===== config.mk =====
export PLATFORM = asap7
export DESIGN_NAME = regfile_march_bist
export DESIGN_NICKNAME = d
export VERILOG_FILES = /design/src/rtl/regfile_march_bist.sv
export SDC_FILE = /design/constraint.sdc
export NUM_CORES = 1
export LEC_CHECK = 0
export BUFFER_PORTS_ARGS = -buffer_cell BUFx3_ASAP7_75t_R
export CAP_MARGIN = 20
export CELL_PAD_IN_SITES_DETAIL_PLACEMENT = 0
export CELL_PAD_IN_SITES_GLOBAL_PLACEMENT = 1
export CORE_ASPECT_RATIO = 0.5
export CORE_MARGIN = 2
export CORE_UTILIZATION = 49
export CORNER = TC
export CTS_BUF_LIST = BUFx8_ASAP7_75t_R BUFx16f_ASAP7_75t_R
export CTS_CLUSTER_DIAMETER = 25
export DETAILED_ROUTE_END_ITERATION = 10
export HOLD_SLACK_MARGIN = 15.0
export PLACE_DENSITY_LB_ADDON = 0.3
export RECOVER_POWER = 25
export SLEW_MARGIN = 20
export SYNTH_ARGS = -nofsm -noshare
export SYNTH_HDL_FRONTEND = slang
export SYNTH_SLANG_ARGS = --single-unit
export TNS_END_PERCENT = 20

===== constraint.sdc =====
# times in ps, capacitances in fF
create_clock -name clk -period 840 [get_ports clk]
set_clock_uncertainty 10 [all_clocks]
set_input_delay 84 -clock clk [delete_from_list [all_inputs] [get_ports clk]]
set_output_delay 84 -clock clk [all_outputs]
set_load 1 [all_outputs]

===== src/rtl/regfile_march_bist.sv =====
// DEPTH x WIDTH flop register file with a March C- self-test controller.
// Functional 1W/1R access when idle; BIST owns the array while running.
module regfile_march_bist #(
  parameter int WIDTH      = 4,
  parameter int DEPTH      = 4,
  parameter int AW         = $clog2(DEPTH),
  parameter int FAULT_ADDR = 0
) (
  input  logic             clk,
  input  logic             rst_n,
  input  logic             wr_en,
  input  logic [AW-1:0]    wr_addr,
  input  logic [WIDTH-1:0] d_in,
  input  logic [AW-1:0]    rd_addr,
  output logic [WIDTH-1:0] d_out,
  input  logic             bist_start,
  input  logic             fault_inj,
  output logic             bist_busy,
  output logic             bist_done,
  output logic             pass,
  output logic [AW-1:0]    fail_addr,
  output logic [WIDTH-1:0] fail_syndrome
);

  localparam logic [1:0] ST_IDLE = 2'd0;
  localparam logic [1:0] ST_RUN  = 2'd1;
  localparam logic [1:0] ST_DONE = 2'd2;

  localparam logic [2:0] EL_W0     = 3'd0;
  localparam logic [2:0] EL_R0W1   = 3'd1;
  localparam logic [2:0] EL_R1W0   = 3'd2;
  localparam logic [2:0] EL_DR0W1  = 3'd3;
  localparam logic [2:0] EL_DR1W0  = 3'd4;
  localparam logic [2:0] EL_R0     = 3'd5;

  localparam logic [AW-1:0]    ADDR_LAST  = AW'(DEPTH - 1);
  localparam logic [AW-1:0]    ADDR_ZERO  = {AW{1'b0}};
  localparam logic [AW-1:0]    ADDR_FAULT = AW'(FAULT_ADDR);
  localparam logic [WIDTH-1:0] ZEROS      = {WIDTH{1'b0}};
  localparam logic [WIDTH-1:0] ONES       = {WIDTH{1'b1}};

  logic [WIDTH-1:0] mem_r [DEPTH];
  logic [1:0]       state_r;
  logic [2:0]       elem_r, elem_nxt_s;
  logic [AW-1:0]    addr_r, addr_nxt_s;
  logic             phase_r, phase_nxt_s;
  logic             err_r;
  logic             bist_we_s, cmp_en_s, adv_s, down_s, addr_end_s, last_op_s, mismatch_s;
  logic [WIDTH-1:0] bist_wdata_s, exp_s, rd_view_s;

  // Array word as seen through the stuck-at-0 injection on bit 0 of FAULT_ADDR.
  function automatic logic [WIDTH-1:0] inj_view(input logic [WIDTH-1:0] word,
                                                input logic [AW-1:0] addr, input logic inj);
    logic [WIDTH-1:0] v;
    v = word;
    if (inj && (addr == ADDR_FAULT)) v[0] = 1'b0;
    else v[0] = word[0];
    return v;
  endfunction

  assign rd_view_s  = inj_view(mem_r[addr_r], addr_r, fault_inj);
  assign mismatch_s = cmp_en_s && (rd_view_s != exp_s);
  assign d_out      = (state_r == ST_RUN) ? ZEROS : inj_view(mem_r[rd_addr], rd_addr, fault_inj);

  // March C- op decode and sequencing: pair elements read in phase 0, write in phase 1.
  always_comb begin
    bist_we_s    = 1'b0;
    bist_wdata_s = ZEROS;
    cmp_en_s     = 1'b0;
    exp_s        = ZEROS;
    adv_s        = 1'b0;
    elem_nxt_s   = elem_r;
    addr_nxt_s   = addr_r;
    phase_nxt_s  = phase_r;
    last_op_s    = 1'b0;
    down_s       = (elem_r == EL_DR0W1) || (elem_r == EL_DR1W0);
    addr_end_s   = down_s ? (addr_r == ADDR_ZERO) : (addr_r == ADDR_LAST);
    case (elem_r)
      EL_W0: begin
        bist_we_s = 1'b1;
        adv_s     = 1'b1;
      end
      EL_R0W1, EL_R1W0, EL_DR0W1, EL_DR1W0: begin
        if (!phase_r) begin
          cmp_en_s = 1'b1;
          exp_s    = ((elem_r == EL_R1W0) || (elem_r == EL_DR1W0)) ? ONES : ZEROS;
        end else begin
          bist_we_s    = 1'b1;
          bist_wdata_s = ((elem_r == EL_R0W1) || (elem_r == EL_DR0W1)) ? ONES : ZEROS;
          adv_s        = 1'b1;
        end
      end
      EL_R0: begin
        cmp_en_s = 1'b1;
        adv_s    = 1'b1;
      end
      default: begin
        adv_s = 1'b1;
      end
    endcase
    if (adv_s) begin
      phase_nxt_s = 1'b0;
      if (addr_end_s) begin
        elem_nxt_s = elem_r + 3'd1;
        addr_nxt_s = ((elem_r == EL_R1W0) || (elem_r == EL_DR0W1)) ? ADDR_LAST : ADDR_ZERO;
        last_op_s  = (elem_r == EL_R0);
      end else begin
        addr_nxt_s = down_s ? (addr_r - AW'(1)) : (addr_r + AW'(1));
      end
    end else begin
      phase_nxt_s = 1'b1;
    end
  end

  // Storage: BIST owns the write port while running, functional writes otherwise.
  always_ff @(posedge clk) begin
    if (!rst_n) begin
      for (int i = 0; i < DEPTH; i++) mem_r[i] <= ZEROS;
    end else if (state_r == ST_RUN) begin
      if (bist_we_s) mem_r[addr_r] <= bist_wdata_s;
    end else if (wr_en) begin
      mem_r[wr_addr] <= d_in;
    end
  end

  // Controller FSM and result capture; only the first mismatch is recorded.
  always_ff @(posedge clk) begin
    if (!rst_n) begin
      state_r       <= ST_IDLE;
      elem_r        <= EL_W0;
      addr_r        <= ADDR_ZERO;
      phase_r       <= 1'b0;
      err_r         <= 1'b0;
      bist_busy     <= 1'b0;
      bist_done     <= 1'b0;
      pass          <= 1'b0;
      fail_addr     <= ADDR_ZERO;
      fail_syndrome <= ZEROS;
    end else begin
      case (state_r)
        ST_IDLE, ST_DONE: begin
          if (bist_start) begin
            state_r       <= ST_RUN;
            elem_r        <= EL_W0;
            addr_r        <= ADDR_ZERO;
            phase_r       <= 1'b0;
            err_r         <= 1'b0;
            bist_busy     <= 1'b1;
            bist_done     <= 1'b0;
            pass          <= 1'b0;
            fail_addr     <= ADDR_ZERO;
            fail_syndrome <= ZEROS;
          end
        end
        ST_RUN: begin
          elem_r  <= elem_nxt_s;
          addr_r  <= addr_nxt_s;
          phase_r <= phase_nxt_s;
          if (mismatch_s && !err_r) begin
            err_r         <= 1'b1;
            fail_addr     <= addr_r;
            fail_syndrome <= rd_view_s ^ exp_s;
          end
          if (last_op_s) begin
            state_r   <= ST_DONE;
            bist_busy <= 1'b0;
            bist_done <= 1'b1;
            pass      <= !(err_r || mismatch_s);
          end
        end
        default: begin
          state_r   <= ST_IDLE;
          bist_busy <= 1'b0;
          bist_done <= 1'b0;
        end
      endcase
    end
  end

endmodule


==> results.json, run 1 <==
{
  "crit_arrival_ps": 402,
  "vias": 2395,
  "synth_flop_cell": "DFFHQNx1",
  "syn2layout_area_growth_pct": 9.99,
  "start_kind": "register",
  "setup_viol": 0,
  "nets": 302,
  "dr_wl_m3_um": 291,
  "pre_cts_ws_ps": 466,
  "rsz0062_at_grt": "false",
  "ctsRootBufferMaster": "BUFx8",
  "async_flop_share_pct": 0,
  "io_pins": 26,
  "path_buf_inv": 0,
  "clock_latency_ps": 48,
  "post_cts_resized": 0,
  "p_clk_share_pct": 36.0,
  "core_sq_um": 60.7,
  "drc": 0,
  "wirelength_um": 648,
  "leakage_nw": 32.7,
  "grt_pass1_vias": 2180,
  "swShare_pct": 26.3,
  "fin_ws_ps": 464,
  "grt_max_degree": 40,
  "cts_tree": "built",
  "holdCritPathClass": "register to register",
  "seq_area_frac_synth_pct": 31.7,
  "power_switching_mw": 0.0307,
  "period_needed_ps": 376,
  "ant_nets": 0,
  "synth_area_sq_um": 31.2,
  "max_slew_margin_pct": 64.4,
  "clk_path_buf_depth": 2,
  "seqPwrFrac_pct": 46.7,
  "routed-wl-m4_um": 59,
  "cp-end-kind": "register",
  "yosysUniqueCellTypes": 30,
  "post_drt_wl_per_cell_um": 1.96,
  "port_buffers": 25,
  "cts_made_buffers": 5,
  "grt_pass1_wl_um": 1050,
  "grt.overflow.total": 0,
  "rows": 20,
  "intPower_mw": 0.0860,
  "grt_usage_pct": 5.49,
  "critical_path.top_delay_family": "simple AND/OR/NAND/NOR gates",
  "fillers": 331,
  "place_hpwl_um": 491,
  "ir_drop_v": 0.00231,
  "vias_per_cell": 7.26,
  "power.density_mw_per_mm2": 3400,
  "p_comb_share_pct": 17.4,
  "drt-m2-wl_um": 279,
  "fmax_mhz": 2660,
  "die_y_um": 9.65,
  "status": "complete, no violations",
  "cap_violations": 0,
  "cp_max_fo": 12,
  "cpMaxStageDelayCell": "DFFHQNx1",
  "clock-sinks": 34,
  "max_slew.worst_pin.slew_ps": 114,
  "final-hold-violation-count": 0,
  "slowest_delay_ps": 89,
  "start_util_pct": 51.5,
  "cts_setup_buffers": 0,
  "path_clk_slew_ps": 15,
  "slew_viol_final": 0,
  "routed.top_layer": "M5",
  "fin_crit_sh_pct": 44.7,
  "cp_cell_sequence": "XOR2x2 -> AND3x1 -> OAI21x1 -> OR4x1 -> OA211x2 -> NAND3x1 -> AO21x1",
  "die_area_sq_um": 147,
  "worstSetupPathType": "register to register",
  "synthCells": 273,
  "die-width_um": 15.3,
  "gp_congestion": 0.524,
  "antenna_cells": 0,
  "detailedRoute.firstIterationViolations": 38,
  "first_pass_iters": 3,
  "postCtsHoldBufs": 0,
  "fin_setup_tns_ps": 0,
  "required_ps": 866,
  "ys_seq_elements": 34,
  "yosys_warnings": 1,
  "drive_above_1_share_pct": 27.2,
  "htree_levels": 2,
  "syn-num-nets": 286,
  "post_synth.cell_area_avg_sq_um": 0.114
}
## cell usage in the layout, fill, tap and decap left out, drive strengths merged
cell / synthesis / final
OR4: 1 / 1
AND2: 9 / 9
AOI221: 2 / 2
NAND3: 2 / 2
OAI21: 3 / 3
XNOR2: 4 / 4
OR2: 3 / 3
INV: 41 / 43
AO22: 1 / 1
OA211: 18 / 18
AOI211: 2 / 2
AO32: 3 / 3
AND4: 6 / 6
BUF: 16 / 31
AND3: 31 / 31
OR5: 3 / 3
NAND2: 25 / 25
NOR2: 6 / 6
NOR3: 1 / 1
AOI21: 5 / 5
AO21: 36 / 36
OR3: 6 / 6
AO221: 1 / 1
AND5: 1 / 1
OA21: 12 / 12
XOR2: 1 / 1
DFFHQN: 34 / 34
## cell type report
| cell class | count | area, sq um | share of cell area (%) |
|---|---|---|---|
| Clock inverter | 2 | 0.102 | 0.297 |
| Tap cell | 40 | 1.17 | 3.40 |
| Sequential cell | 34 | 9.91 | 28.9 |
| Inverter | 41 | 1.79 | 5.22 |
| Clock buffer | 6 | 1.05 | 3.06 |
| Multi-Input combinational cell | 182 | 18.3 | 53.1 |
| Timing Repair Buffer | 25 | 2.07 | 6.03 |
## synth_stat cells (all sizes together), types with 2 or more instances
cell type | count | area, sq um
AND2 | 9 | 0.787
AND3 | 31 | 2.71
AND4 | 6 | 0.612
AO21 | 36 | 3.15
AO32 | 3 | 0.350
AOI21 | 5 | 0.583
AOI211 | 2 | 0.350
AOI221 | 2 | 0.408
BUF | 16 | 1.25
DFFHQN | 34 | 9.91
INV | 41 | 1.81
NAND2 | 25 | 2.19
NAND3 | 2 | 0.321
NOR2 | 6 | 0.525
OA21 | 12 | 1.22
OA211 | 18 | 2.10
OAI21 | 3 | 0.350
OR2 | 3 | 0.262
OR3 | 6 | 0.525
OR5 | 3 | 0.350
XNOR2 | 4 | 0.642
## cell families after synthesis
logic type,synth area share (%)
AND/OR/NAND/NOR,27.7
AO/OA/AOI/OAI,28.2
buffers and inverters,9.80
flip-flops,31.7
XOR/XNOR,2.57
## layer usage
layer / track usage [%] / vias to the layer above
M2: 12.9 / 1271
M6: 0 / 0
M7: 0 / -
M3: 10.0 / 127
M4: 2.45 / 22
M1: - / 975
M5: 1.31 / 0
## path summary, 6_finish.rpt
| check | startpoint | end | slack, ps | depth (start not counted) |
|---|---|---|---|---|
| max | elem_r[1]$_SDFFE_PN0P_ | fail_syndrome[3]$_SDFFE_PN0P_ | 464 | 7 |
| min | err_r$_SDFFE_PN0P_ | err_r$_SDFFE_PN0P_ | 53 | 1 |
| max reg2reg | elem_r[1]$_SDFFE_PN0P_ | fail_syndrome[3]$_SDFFE_PN0P_ | 464 | 7 |
| min reg2reg | err_r$_SDFFE_PN0P_ | err_r$_SDFFE_PN0P_ | 53 | 1 |
## power by group through the flow
stage                     sequential (mW)  combinational, mW  clock (mW)
after floorplan                    0.0549             0.0176           0
after global routing               0.0546             0.0213      0.0436
after CTS                          0.0545             0.0202      0.0421
final                              0.0545             0.0203      0.0419
after global placement             0.0559             0.0200           0
after detailed placement           0.0559             0.0201           0
## flip-flops by register name (all words and copies together) (netlist names), named ones only
signal         count
elem_r             3
bist_done          1
phase_r            1
fail_syndrome      4
pass               1
mem_r             16
bist_busy          1
fail_addr          2
addr_r             2
err_r              1
## metrics by stage
| stage | hold slack (ps) | total power, mW | cells | utilization [%] | instance area, sq um |
|---|---|---|---|---|---|
| 4_1_cts | 53.1 | 0.117 | 330 | 56.9 | 34.5 |
| 2_1_floorplan | 48.8 | 0.0725 | 273 | - | 31.2 |
| 5_1_grt | 55.7 | 0.119 | 330 | 56.6 | 34.4 |
| 3_3_place_gp | 52.3 | 0.0759 | 322 | 55.0 | 33.3 |
| 6_report | 53.1 | 0.117 | 330 | 56.6 | 34.4 |
| 3_5_place_dp | 52.2 | 0.0761 | 322 | 55.0 | 33.3 |
(Power assumes the default switching activity.)
==> run 2: changes to the inputs <==
--- a/config.mk
+++ b/config.mk
@@ -11,7 +11,7 @@
 export CELL_PAD_IN_SITES_GLOBAL_PLACEMENT = 1
 export CORE_ASPECT_RATIO = 0.5
 export CORE_MARGIN = 2
-export CORE_UTILIZATION = 49
+export CORE_UTILIZATION = 41
 export CORNER = TC
 export CTS_BUF_LIST = BUFx8_ASAP7_75t_R BUFx16f_ASAP7_75t_R
 export CTS_CLUSTER_DIAMETER = 25
==> constraint.sdc (replaced) <==
# times in ps, capacitances in fF
create_clock -name clk -period 320 [get_ports clk]
set_clock_uncertainty 10 [all_clocks]
set_input_delay 32 -clock clk [delete_from_list [all_inputs] [get_ports clk]]
set_output_delay 32 -clock clk [all_outputs]
set_load 1 [all_outputs]
==> run 2 against run 1 <==
The flow now finishes with violations (setup timing). Fmax up 15%. Non-clock buffer count is 40 higher. First-iteration DRC count is 53% higher. Sequential cell count is the same. Register-to-register slack lost 470 ps. Largest power group unchanged. Design area rose by 11%. Hold slack worse by 35 ps. Cell count up 13%. Total power increased to 2.6 times the previous value.
==> results.json, run 2 (synthesis results as in run 1) <==
{
  "gp_congestion": 0.551,
  "die_y_um": 10.2,
  "fillers": 409,
  "final-hold-violation-count": 0,
  "grt_usage_pct": 5.36,
  "cp-end-kind": "register",
  "final_area_sq_um": 38.1,
  "regMostFlops": "mem_r",
  "place_hpwl_um": 571,
  "post_drt_wl_per_cell_um": 1.90,
  "fmax_mhz": 3060,
  "grt.overflow.total": 0,
  "largest_reg_flops": 16,
  "ir_drop_v": 0.00300,
  "grt_pass1_vias": 2440,
  "worstSetupPathType": "register to register",
  "max_slew.worst_pin.slew_ps": 98.2,
  "status": "finished with violations",
  "violations": "setup timing",
  "rsz0062_at_grt": "true",
  "core_sq_um": 72.8,
  "wirelength_um": 707,
  "p_clk_share_pct": 32.0,
  "max_slew_margin_pct": 69.3,
  "cp_cell_sequence": "BUFx6f -> BUFx6f -> NAND2x1 -> OA211x2 -> NOR2x1 -> OR4x1 -> OA211x2 -> NAND3x2 -> BUFx3 -> AOI21x1",
  "die_area_sq_um": 166,
  "htree_levels": 2,
  "intPower_mw": 0.224,
  "leakage_nw": 40.2,
  "slowest_delay_ps": 62,
  "period_needed_ps": 327,
  "path_clk_slew_ps": 14,
  "grt_max_degree": 17,
  "nets": 342,
  "ant_nets": 0,
  "clk_path_buf_depth": 2,
  "swShare_pct": 26.6,
  "cts_tree": "built",
  "top_regs": "mem_r: 16 flops, fail_syndrome: 4 flops, elem_r: 3 flops",
  "slew_viol_final": 0,
  "die-width_um": 16.3,
  "required_ps": 351,
  "cts_made_buffers": 5,
  "power_switching_mw": 0.0814,
  "first_pass_iters": 2,
  "fin_crit_sh_pct": 102,
  "utilization_pct": 52.4,
  "path_buf_inv": 3,
  "vias_per_cell": 6.89,
  "clock_latency_ps": 47,
  "cpMaxStageDelayCell": "DFFHQNx1",
  "fin_ws_ps": -6.78,
  "cap_violations": 0,
  "final-seq-area_sq_um": 9.91,
  "drc": 0,
  "setup_viol": 8,
  "p_comb_share_pct": 21.7,
  "fin_setup_tns_ps": -24.2,
  "drive_above_1_share_pct": 36.5,
  "crit_arrival_ps": 357,
  "power.density_mw_per_mm2": 8010,
  "io_pins": 26,
  "dpl_cell_area_sq_um": 36.9,
  "vias": 2571,
  "antenna_cells": 0,
  "start_util_pct": 42.9,
  "grt_pass1_wl_um": 1140,
  "whs_ps": 18.3,
  "seqPwrFrac_pct": 46.3,
  "detailedRoute.firstIterationViolations": 58,
  "critical_path.top_delay_family": "simple AND/OR/NAND/NOR gates",
  "ctsRootBufferMaster": "BUFx8",
  "multiInputGateArea_sq_um": 18.4,
  "port_buffers": 25,
  "final_common_cell": "BUFx3",
  "rows": 22,
  "start_kind": "register",
  "clock-sinks": 34,
  "holdCritPathClass": "primary input to register",
  "syn2layout_area_growth_pct": 22.1,
  "cp_max_fo": 8,
  "pre_cts_ws_ps": -11.9,
  "layout_common_cells": "BUFx3, INVx1, AO21x1"
}
==> run 2: timing repair <==
action                     4_1_cts  5_1_grt
hold buffers                     1        0
resized for setup                1        1
pin swaps                        0        1
setup endpoints to repair        8       12
setup buffers                    0        2
hold endpoints to repair         7        0
==> run 2: path summary, 6_finish.rpt <==
kind	start	to	slack [ps]	cells past startpoint
max	register	err_r$_SDFFE_PN0P_	-7	10
min	bist_start	bist_done$_SDFFE_PN0P_	18	4
max reg2reg	register	err_r$_SDFFE_PN0P_	-7	10
min reg2reg	pass$_SDFFE_PN0P_	pass$_SDFFE_PN0P_	59	2
==> run 2: worst reg2reg max path, delay by kind of cell (launching register included) <==
kind	cells	stage delay (ps)
and+or+nand+nor	4	93
DFF	1	62
AOI/OAI and AO/OA	3	82
buffers and inverters	3	74
==> run 2: area by class of cell <==
type | instances | share of cell area, %
Clock inverter | 2 | 0.229
Timing Repair Buffer | 65 | 15.1
Tap cell | 44 | 3.36
Multi-Input combinational cell | 182 | 48.2
Sequential cell | 34 | 26.0
Inverter | 41 | 4.74
Clock buffer | 5 | 2.29
==> run 2: metrics by stage <==
stage	instances	total power, mW
after floorplan	273	0.190
after global placement	363	0.209
after detailed placement	363	0.210
after CTS	371	0.306
after global routing	373	0.314
final	373	0.305
==> run 2: metal layers <==
metal	share of wire (%)	wire (um)	track usage (%)
M5	3.7	26	1.92
M2	44	310	12.5
M3	45	321	10.0
M7	0	0	0
M4	7.1	50	1.59
M6	0	0	0
==> run 2: power groups by stage <==
| stage | Clock [mW] | Sequential, mW | Combinational (mW) |
|---|---|---|---|
| 2_1_floorplan | 0 | 0.144 | 0.0462 |
| 3_3_place_gp | 0 | 0.145 | 0.0644 |
| 5_1_grt | 0.103 | 0.141 | 0.0696 |
| 3_5_place_dp | 0 | 0.145 | 0.0653 |
| 4_1_cts | 0.0984 | 0.141 | 0.0660 |
| 6_report | 0.0977 | 0.141 | 0.0664 |
